## src/rtl/tdm_demux_4ch_pkg.sv

```systemverilog
// Shared definitions for the 4-slot TDM demultiplexer: slot indices,
// frame size and FSM state encoding.
package tdm_demux_4ch_pkg;

    localparam int unsigned NUM_SLOTS = 4;

    localparam logic [1:0] SLOT_A = 2'b00;
    localparam logic [1:0] SLOT_B = 2'b01;
    localparam logic [1:0] SLOT_C = 2'b10;
    localparam logic [1:0] SLOT_D = 2'b11;

    typedef enum logic {
        ST_IDLE = 1'b0,
        ST_SYNC = 1'b1
    } state_t;

endpackage

```

## src/rtl/tdm_demux_4ch_slot_ctr.sv

```systemverilog
// 2-bit slot counter with synchronous clear, load-to-1 and wrapping increment.
// Priority: rst, clr, load1, inc.
module tdm_slot_ctr
    import tdm_demux_4ch_pkg::*;
(
    input  logic       clk,
    input  logic       rst,
    input  logic       clr,
    input  logic       load1,
    input  logic       inc,
    output logic [1:0] slot
);

    always_ff @(posedge clk) begin
        if (rst || clr) begin
            slot <= SLOT_A;
        end else if (load1) begin
            slot <= SLOT_B;
        end else if (inc) begin
            slot <= slot + 2'd1;
        end
    end

endmodule

```

## src/rtl/tdm_demux_4ch.sv

```systemverilog
// Receive side of a 4-slot TDM link: aligns on frame_start, gathers slots
// 0..2 in shadow registers and publishes a full frame on the slot-3 beat.
module tdm_demux_4ch
    import tdm_demux_4ch_pkg::*;
#(
    parameter int WIDTH = 1
) (
    input  logic             clk,
    input  logic             rst,
    input  logic [WIDTH-1:0] din,
    input  logic             din_valid,
    input  logic             frame_start,
    output logic [WIDTH-1:0] a,
    output logic [WIDTH-1:0] b,
    output logic [WIDTH-1:0] c,
    output logic [WIDTH-1:0] d,
    output logic             out_valid,
    output logic             frame_err,
    output logic             locked,
    output logic             s1,
    output logic             s0
);

    state_t           state;
    state_t           state_nx;
    logic [1:0]       slot;
    logic             slot_clr;
    logic             slot_load1;
    logic             slot_inc;
    logic [2:0]       shadow_we;
    logic             out_load;
    logic             out_valid_nx;
    logic             frame_err_nx;
    logic [WIDTH-1:0] shadow [0:2];

    tdm_slot_ctr u_slot_ctr (
        .clk   (clk),
        .rst   (rst),
        .clr   (slot_clr),
        .load1 (slot_load1),
        .inc   (slot_inc),
        .slot  (slot)
    );

    always_ff @(posedge clk) begin
        if (rst) begin
            state <= ST_IDLE;
        end else begin
            state <= state_nx;
        end
    end

    always_comb begin
        state_nx     = state;
        slot_clr     = 1'b0;
        slot_load1   = 1'b0;
        slot_inc     = 1'b0;
        shadow_we    = '0;
        out_load     = 1'b0;
        out_valid_nx = 1'b0;
        frame_err_nx = 1'b0;

        if (din_valid) begin
            unique case (state)
                ST_IDLE: begin
                    if (frame_start) begin
                        shadow_we[0] = 1'b1;
                        slot_load1   = 1'b1;
                        state_nx     = ST_SYNC;
                    end
                end
                ST_SYNC: begin
                    if (slot == SLOT_A) begin
                        if (frame_start) begin
                            shadow_we[0] = 1'b1;
                            slot_load1   = 1'b1;
                        end else begin
                            frame_err_nx = 1'b1;
                            slot_clr     = 1'b1;
                            state_nx     = ST_IDLE;
                        end
                    end else if (frame_start) begin
                        // Early marker: drop the partial frame and resync on this beat.
                        frame_err_nx = 1'b1;
                        shadow_we[0] = 1'b1;
                        slot_load1   = 1'b1;
                    end else if (slot == SLOT_D) begin
                        out_load     = 1'b1;
                        out_valid_nx = 1'b1;
                        slot_inc     = 1'b1;
                    end else begin
                        shadow_we[slot] = 1'b1;
                        slot_inc        = 1'b1;
                    end
                end
                default: begin
                    state_nx = ST_IDLE;
                    slot_clr = 1'b1;
                end
            endcase
        end
    end

    always_ff @(posedge clk) begin
        if (rst) begin
            for (int unsigned i = 0; i < NUM_SLOTS - 1; i++) begin
                shadow[i] <= '0;
            end
        end else begin
            for (int unsigned i = 0; i < NUM_SLOTS - 1; i++) begin
                if (shadow_we[i]) begin
                    shadow[i] <= din;
                end
            end
        end
    end

    always_ff @(posedge clk) begin
        if (rst) begin
            a         <= '0;
            b         <= '0;
            c         <= '0;
            d         <= '0;
            out_valid <= 1'b0;
            frame_err <= 1'b0;
        end else begin
            out_valid <= out_valid_nx;
            frame_err <= frame_err_nx;
            if (out_load) begin
                a <= shadow[0];
                b <= shadow[1];
                c <= shadow[2];
                d <= din;
            end
        end
    end

    assign locked = (state == ST_SYNC);
    assign s1     = slot[1];
    assign s0     = slot[0];

endmodule
```

## config.mk

```make
export PLATFORM = ihp-sg13g2
export DESIGN_NAME = tdm_demux_4ch
export DESIGN_NICKNAME = d
export VERILOG_FILES = /design/src/rtl/tdm_demux_4ch_pkg.sv /design/src/rtl/tdm_demux_4ch_slot_ctr.sv /design/src/rtl/tdm_demux_4ch.sv
export SDC_FILE = /design/constraint.sdc
export NUM_CORES = 1
export LEC_CHECK = 0
export BUFFER_PORTS_ARGS = -buffer_cell sg13g2_buf_2
export CAP_MARGIN = 25
export CORE_AREA = 18 18 81 84
export DETAILED_ROUTE_END_ITERATION = 10
export DIE_AREA = 0 0 99 102
export GPL_TIMING_DRIVEN = 0
export PLACE_DENSITY_LB_ADDON = 0.1
export SETUP_SLACK_MARGIN = 0.15
export SYNTH_ARGS = -nofsm -noshare
export SYNTH_HDL_FRONTEND = slang
export SYNTH_SLANG_ARGS = --single-unit
```

## constraint.sdc

```tcl
create_clock -name clk -period 2 [get_ports clk]
set_input_delay 0.2 -clock clk [delete_from_list [all_inputs] [get_ports clk]]
set_output_delay 0.2 -clock clk [all_outputs]
set_load 0.005 [all_outputs]
```

**Word-level counts from Yosys, hierarchy flattened**

Memory sizes are Yosys's and may differ from the RTL's. A register that Yosys moved wholly into a read port is not among the register bits.
Index checks and enable logic that the tools add are counted.

- Input bits: 5
- Output and inout port bits: 9
- RAM bits: 3
- Logic and storage cells: 65
- Bits in registers: 6
- Memories kept: 1

Memory list:

| memory | words | bits a word | rd ports | clocked after memory_dff | write ports | RTL line | source |
|---|---|---|---|---|---|---|---|
| shadow | 3 | 1 | 3 | 3 | 3 | tdm_demux_4ch.sv:34 | `logic [WIDTH-1:0] shadow [0:2];` |

- Order comparisons: 2
- Equality and inequality tests: 1
- Multiplexer cells: 43
- $add $sub $neg: 1
- Bitwise operators: 5
- Reduce and logical (&&, ||, !) cells: 6

Operators by type and width:

| operator | number |
|---|---|
| two-way mux 1 bit | 35 |
| two-way mux 2 bit | 3 |
| two-way mux 3 bit | 2 |
| case mux 1 bit (2 select lines) | 2 |
| less-than comparator 2 x 3 -> 1 bit (second input constant) | 1 |
| bitwise OR 1 bit | 3 |
| OR reduction 3 bit | 1 |
| adder 2 x 1 -> 2 bit (second input constant) | 1 |
| demux 1 bit (select 2 bit) | 1 |
| equality test 2 bit (second input constant) | 1 |
| greater-or-equal comparator 2 x 1 -> 1 bit (second input constant) | 1 |
| logical NOT 2 bit | 1 |
| NOT 1 bit | 2 |
| nonzero test 2 bit | 1 |
| OR reduction 2 bit | 1 |
| logical AND 1 bit | 1 |
| logical OR 1 bit | 1 |

**Longest topological paths before layout**

Gate-level depths: netlist of the first run.

- Word-level depth: 13
- Mapped depth: 3
- Mapped depth without buffers: 3

**Cells and area by module**

Synthesis of the first run repeated with hierarchy kept, for this count alone.

- Cells, all modules: 60
- Area total of the unflattened synthesis: 1059.6 um2

Modules (own cells, without submodules):

| module | instances | cells each | area each (um2) | seq. area each (um2) |
|---|---|---|---|---|
| tdm_demux_4ch | 1 | 51 | 878.2 | 489.9 |
| tdm_slot_ctr | 1 | 9 | 181.4 | 98.0 |

**Worst setup path before layout of the first run**

OpenSTA, ideal clock, no wires.

- Path type: register -> register
- Start: register u_slot_ctr.slot[1]
- End: register a, read port of shadow
- Path slack: 1217 ps
- Data required time: 1878 ps
- Arrival time: 661 ps
- Clock period less this slack: 783 ps
- Path buffers: 0
- Cell stages (with the launch flop): 4
- Cells stage by stage: dfrbpq_1 nand3_1 nor2_2 mux2_1

- Word-level cells in the longest chain between the ends: 6
- Elaborated cells between the ends (all ways): 7
- Classes of those cells: eq/ne (1); mux (5); reduce/logical (1)

Ends and longest elaborated chain:

| item | RTL line | source |
|---|---|---|
| start, declared | tdm_demux_4ch_slot_ctr.sv:11 | `output logic [1:0] slot` |
| start signal, assigned | tdm_demux_4ch_slot_ctr.sv:20 | `slot <= slot + 2'd1;` |
| equality test 2 bit | tdm_demux_4ch.sv:87 | `end else if (slot == SLOT_D) begin` |
| two-way mux 1 bit | tdm_demux_4ch.sv:87 |  |
| two-way mux 1 bit | tdm_demux_4ch.sv:82 | `end else if (frame_start) begin` |
| two-way mux 1 bit (*) | tdm_demux_4ch.sv:73 | `if (slot == SLOT_A) begin` |
| two-way mux 1 bit (*) | tdm_demux_4ch.sv:64 | `unique case (state)` |
| two-way mux 1 bit (*) | -- |  |
| end, declared | tdm_demux_4ch.sv:13 | `output logic [WIDTH-1:0] a,` |

Mark *: on every way between the ends. The rest lies on a longest branch, timed or not.
A chain may end at the register's enable or synchronous reset.

**Worst setup path after layout of the first run**

- Start: register state, in the netlist locked
- End: register a, read port of shadow

- Word-level cells in the longest chain between the ends: 2

Ends and longest elaborated chain:

| item | RTL line | source |
|---|---|---|
| start, declared | tdm_demux_4ch.sv:24 | `state_t state;` |
| start signal, assigned | tdm_demux_4ch.sv:49 | `state <= state_nx;` |
| two-way mux 1 bit | tdm_demux_4ch.sv:64 |  |
| two-way mux 1 bit | -- |  |

Every way passes these cells.

==> impl_results.md, run 1 <==
- Status: complete, no violations
- Starting Density: 26.0%
- Clock-pin slew on the worst setup and hold paths: 0.07 ns
- DR pass1 iterations: 2
- Area leader, netlist: dfrbpq_1
- Primary FF master, synth: dfrbpq_1
- Worst Setup SP: locked
- Post-synthesis cell count: 56
- Vias in the first global route: 470
- Htree depth: 1
- Count of input and output buffers: 13
- Final setup fails: 0
- Syn Area/Cell: 18.6 um2
- CTS Sinks: 12
- Hold path startpoint: din
- Core Area: 4010 um2
- CTS Root Cell: buf_2
- Top-count cell post-synth: dfrbpq_1
- Max-slew violation count: 0
- Vias post-DR: 423
- Synth area leaders: dfrbpq_1, mux2_1, nor2b_1
- Mapped cell area: 1040 um2
- Die ar.: 10100 um2
- CTS tree: done
- CP Class: reg -> reg
- Final HPWL DP: 1.35 mm
- NumNets Final: 91
- Most frequent cells after synthesis: dfrbpq_1, nor2b_1, mux2_1
- DRC: 0
- Power per cell area: 339 nW/um2
- Fin crit share: 44.1%
- Wire length on Metal2: 943 um
- Routed wl Metal3: 763 um
- Tap Count: 0
- Metal4 Wirelength: 0 um
- Rows: 17
- Fill cell count: 282
- N_diodes: 0
- Worst Setup End Kind: flip-flop
- Crit-path cells: nand3_1 > nor2_2 > mux2_1
- Max-cap violations: 0
- Register bit total from synthesis: 12
- Iteration-0 DRC Markers: 16
- Post-CTS setup buffers: 0
- CP max FO: 7
- Slowest stage delay, CP: 0.26 ns
- Fin. Hold Viols: 0
- Synth cell types: 18
- Fin Hold WS: 0.204 ns
- Area growth, synth to finish: 22.3%
- Fin crit period: 0.881 ns
- RSZ-0062 raised after global routing: false
- P_leak: 172 nW
- Vias/cell: 5.04
- Total GRT Usage: 2.64%
- Post-CTS resize count: 0
- Worst Skew: 0.000519 ns
- Slowest CP cell: dfrbpq_1
- Worst vdd ir: 918 uV
- Total power: 0.000432 W
- Register area share after synthesis: 56.3%
- Worst min-delay path category: in -> reg
- Pins over their fanout limit: 0
- Relative slew slack: 93.7%
- Final antenna-violating net count: 0
- Total grt overflow: 0
- Worst-Skew Late Latency: 0.17 ns
- Ports: 14
- Die W: 99 um
- Worst R2R Start: locked
- WL/cell: 20.3 um
- Final WL: 1.71 mm
- Yosys warns: 2
- Worst Path Arrival: 0.94 ns
- Global-route wire length before repair: 2.76 mm
- Final setup TNS: 0 ns
- Initial antenna violation count: 0
- CP Data Required Time: 2.06 ns
- RePlAce Congestion: 0.457
- Worst-Margin Slew: 0.159 ns
- Die height: 102 um
- Share of Yosys cell area claimed by the top area cell type: 56.3%
- Hold_buf cts: 0
- Clock Tree Buf Depth: 2
- Maximum clock frequency: 1140 MHz
- CTS buffer count: 3
- Layout cell share with drive strength beyond 1: 21.4%
- Largest net degree at the start of global routing: 9
- Startpoint types: flip-flop
==> registers in the layout (all words and copies together) (netlist names) <==
signal	cells
a	1
b	1
c	1
d	1
frame_err	1
locked	1
out_valid	1
shadow	3
u_slot_ctr.slot	2
==> layer usage <==
metal   part of all wire (%)  track usage (%)  vias up
Metal3                    45             4.24        0
Metal2                    55             6.54      178
Metal5                     0                0        -
Metal4                     0                0        0
Metal1                     -                -      245
==> cell families (layout without fill, tap and decap cells) <==
family	after synthesis	after routing	share of synthesized area, %
other	1	12	0.696
DFF	12	12	56.3
muxes	6	6	10.4
and+or+nand+nor	28	28	24.7
AOI/OAI and AO/OA	6	6	5.22
buffers and inverters	2	19	1.22
xor gates and xnor gates	1	1	1.39
==> where the power goes <==
part | switching [W] | internal, W | total [W]
registers | 0.00000358 | 0.000326 | 0.000330
logic | 0.0000132 | 0.00000920 | 0.0000224
clock network | 0.0000500 | 0.0000301 | 0.0000803
==> critical path: cells and delay by family (launching register included) <==
| family | cells | cell delay [ns] |
|---|---|---|
| flops | 1 | 0.26 |
| simple gates | 2 | 0.32 |
| mux | 1 | 0.19 |
==> final timing paths <==
path                                      to  slack [ns]  cells past startpoint
worst max-delay path                       a        1.12                      3
worst min register to register  shadow[0][0]        0.30                      2
worst max register to register             a        1.12                      3
worst min-delay path            shadow[0][0]        0.20                      3
==> layout make-up <==
type	instances	area, um2	area share (%)
plain buffers	1	7.26	0.569
clock buffers	3	27.2	2.13
inverters	1	5.44	0.427
multi-input cells	41	435	34.1
flip-flops and latches	12	588	46.1
tie cells	12	87.1	6.83
repair buffers	14	125	9.82
==> cells in the final DEF, fill, tap and decap left out <==
master    netlist  layout
buf_2           0      16
dfrbpq_1       12      12
tiehi           1      12
nor2b_1         8       8
mux2_1          6       6
nand3_1         4       4
a21oi_1         4       4
nor3_1          4       4
nand2_1         3       3
nor2_1          3       3
buf_1           1       2
nand2b_1        2       2
o21ai_1         2       2
nand2b_2        1       1
nor2_2          1       1
nand3b_1        1       1
inv_1           1       1
or3_1           1       1
xnor2_1         1       1
==> metrics by stage <==
stage	std cells	worst slack (ns)	utilization (%)	area, um2
2_1_floorplan	67	1.22	-	1120
3_3_place_gp	80	1.07	31.0	1240
3_5_place_dp	81	1.07	31.1	1250
4_1_cts	84	1.09	31.8	1280
5_1_grt	84	1.00	31.8	1280
6_report	84	1.12	31.8	1280
No activity file was read; power rests on OpenSTA's default activity.
==> run 2, diff against run 1 <==
ABC_AREA = 1   (was not set)
clock period = 0.9 ns   (was 2 ns; I/O delays follow)
==> run 2 against run 1 <==
Effect of this change:
- fmax is 13% higher
- design area rose by 12%
- highest routed layer unchanged
- sequential power grew 120%
- critical endpoint is now b
- largest cell class unchanged
- critical path type unchanged
- register-to-register slack lost 1.0 ns
==> impl_results.md, run 2 <==
- Status: complete, no violations
- Top-count cell post-synth: dfrbpq_1
- Die height: 102 um (unchanged)
- Clock-pin slew on the worst setup and hold paths: 0.07 ns (about the same)
- Most frequent cells in the layout: buf_2, tiehi
- Fin crit period: 0.782 ns (-0.0994 ns)
- Count of input and output buffers: 13 (unchanged)
- CP max FO: 5 (-2)
- NumNets Final: 107 (+18%)
- CTS Sinks: 12 (unchanged)
- Max FFs per register: 3 (unchanged)
- Fill cell count: 277 (-1.8%)
- CTS tree: done
- Placed cells: 90 (+11%)
- Clock Tree Buf Depth: 2 (unchanged)
- Register bit total from synthesis: 12 (unchanged)
- Tap Count: 0 (unchanged)
- Vias/cell: 4.50 (-11%)
- Synth area leaders: dfrbpq_1, nand2_1, nor2_1
- Final WL: 1.81 mm (+5.9%)
- Layout cell share with drive strength beyond 1: 38.6% (+17 points)
- CTS buffer count: 3 (unchanged)
- Commonest non-fill, non-tap cell in the layout: buf_2
- Die W: 99 um (unchanged)
- Worst Path Arrival: 0.83 ns (-0.11 ns)
- Simple-Gate Fraction of Synth Area: 34.4% (+9.7 points)
- Cell family with most CP delay: simple AND/OR/NAND/NOR gates
- CP Data Required Time: 0.95 ns (-1.11 ns)
- Fin area: 1420 um2 (+12%)
- Htree depth: 1 (unchanged)
- Layout Cells excl Fill: 101 (+20%)
- Relative slew slack: 91.2% (-2.5 points)
- Final HPWL DP: 1.38 mm (+2.2%)
- N_diodes: 0 (unchanged)
- Biggest regs: shadow: 3 flops, u_slot_ctr.slot: 2 flops
- Vias post-DR: 455 (+7.6%)
- Share of Yosys cell area claimed by the top area cell type: 54.6% (-1.7 points)
- CP dominant cell by count: nor2_2
- Crit-path cells: nand2_2 > nor2_2 > inv_2 > nor2_2 > buf_8 > nor2_2 > nor3_2
- Core Area: 4010 um2 (unchanged)
- Syn Area/Cell: 16.6 um2 (-11%)
- Post-DP Area: 1280 um2 (+2.8%)
- Iteration-0 DRC Markers: 25 (+9)
- Mux share of post-synthesis cell area: 0% (-10 points)
- Largest net degree at the start of global routing: 9 (unchanged)
- Largest Register: shadow
- Worst Skew: 0.00275 ns (+0.00223 ns)
- Slowest stage delay, CP: 0.21 ns (-0.05 ns)
- Main combinational cell family by area after synthesis: simple AND/OR/NAND/NOR gates
- Maximum clock frequency: 1280 MHz (+13%)
- RePlAce Congestion: 0.451 (-1.2%)
- Fin. Hold Viols: 0 (unchanged)
- DRC: 0 (unchanged)
- Global-route wire length before repair: 2.94 mm (+6.8%)
- Worst min-delay path category: in -> reg
- Starting Density: 26.8% (+0.81 points)
- Mapped cell area: 1080 um2 (+3.1%)
- XOR/XNOR share of the synthesized area: 2.70% (+1.3 points)
- Die ar.: 10100 um2 (unchanged)
- Register area share after synthesis: 54.6% (-1.7 points)
- Worst-Margin Slew: 0.221 ns (+0.0617 ns)
- Final antenna-violating net count: 0 (unchanged)
- Fin crit share: 86.9% (+43 points)
- CTS Root Cell: buf_2
- Pins over their fanout limit: 0 (unchanged)
- Most frequent cells after synthesis: dfrbpq_1, nand2_1, nor2_1
- Ports: 14 (unchanged)
- CP Class: reg -> reg
- Post-synthesis compound-gate area fraction: 4.22% (-1.0 points)
- Area leader, netlist: dfrbpq_1
- Vias in the first global route: 496 (+5.5%)
- DR pass1 iterations: 3 (+1)
- Buf+Inv Stages, Crit Path: 2 (+2)
- Max-cap violations: 0 (unchanged)
- Post-synthesis cell count: 65 (+16%)
- Rows: 17 (unchanged)
- RSZ-0062 raised after global routing: true
- Total GRT Usage: 2.78% (+0.15 points)
- Slowest CP cell: dfrbpq_2
- P_leak: 165 nW (-4.4%)
- Synth cell types: 20 (+2)
- Initial antenna violation count: 0 (unchanged)
- Area growth, synth to finish: 32.4%
- Primary FF master, synth: dfrbpq_1
- Worst-Skew Late Latency: 0.17 ns (about the same)
- WL/cell: 17.9 um (-12%)
- Total power: 0.000979 W (+130%)
- Worst Setup End Kind: flip-flop
- Final setup fails: 0 (unchanged)
- Final setup TNS: 0 ns (unchanged)
- Hold_buf cts: 0 (unchanged)
- Worst vdd ir: 3670 uV (+300%)
- Total grt overflow: 0 (unchanged)
- Power per cell area: 688 nW/um2 (+100%)
- Yosys warns: 2 (unchanged)
- Max-slew violation count: 0 (unchanged)
- Startpoint types: flip-flop
[run 2: worst register-to-register path, stage by stage, from the launching register on]
cell and delay [ns]:
dfrbpq_2 0.21, nand2_2 0.05, nor2_2 0.07, inv_2 0.05
nor2_2 0.06, buf_8 0.10, nor2_2 0.04, nor3_2 0.08
[run 2: where the power goes]
group	internal (W)	switching (W)	total, W
combinational	0.0000218	0.0000327	0.0000545
clock	0.0000793	0.000115	0.000195
sequential	0.000725	0.00000473	0.000730
[run 2: final cells by class]
cell class | instances | area (um2) | area share (%)
buffer | 1 | 7.26 | 0.510
clock buffer | 4 | 34.5 | 2.42
timing repair buffer | 21 | 192 | 13.5
multi-input combinational | 47 | 474 | 33.2
tie | 12 | 87.1 | 6.11
inverter | 4 | 36.3 | 2.55
sequential | 12 | 593 | 41.7
[run 2: stage by stage]
stage	setup slack (ns)	hold slack (ns)	utilization [%]
3_5_place_dp	0.0464	0.284	32.0
5_1_grt	0.0576	0.0868	35.5
2_1_floorplan	0.165	0.203	-
3_3_place_gp	0.0440	0.282	31.8
4_1_cts	0.104	0.0886	35.3
6_report	0.118	0.0905	35.5
[run 2: timing repair]
item	CTS	global route
gates cloned	0	0
setup endpoints to repair	7	10
pin swaps	2	4
setup buffers	7	0
gates resized for setup	7	2
[run 2: per-layer routing]
layer | global-route usage [%] | wire length, um | up-vias | share of wire (%)
Metal4 | 0 | 0 | 0 | 0
Metal3 | 4.57 | 821 | 0 | 45
Metal1 | - | - | 276 | -
Metal5 | 0 | 0 | - | 0
Metal2 | 6.77 | 985 | 179 | 55
[run 2: kinds of logic after synthesis]
group,count (synthesis)
AND/OR/NAND/NOR,40
buffers and inverters,5
other,1
flip-flops,12
XOR/XNOR,2
AO/OA/AOI/OAI,5
[run 2: final timing paths]
check / from / endpoint / slack (ns) / cells past startpoint
min: din / d / 0.09 / 3
min reg2reg: shadow[0][1] / b / 0.32 / 2
max reg2reg: locked / b / 0.12 / 7
max: locked / b / 0.12 / 7
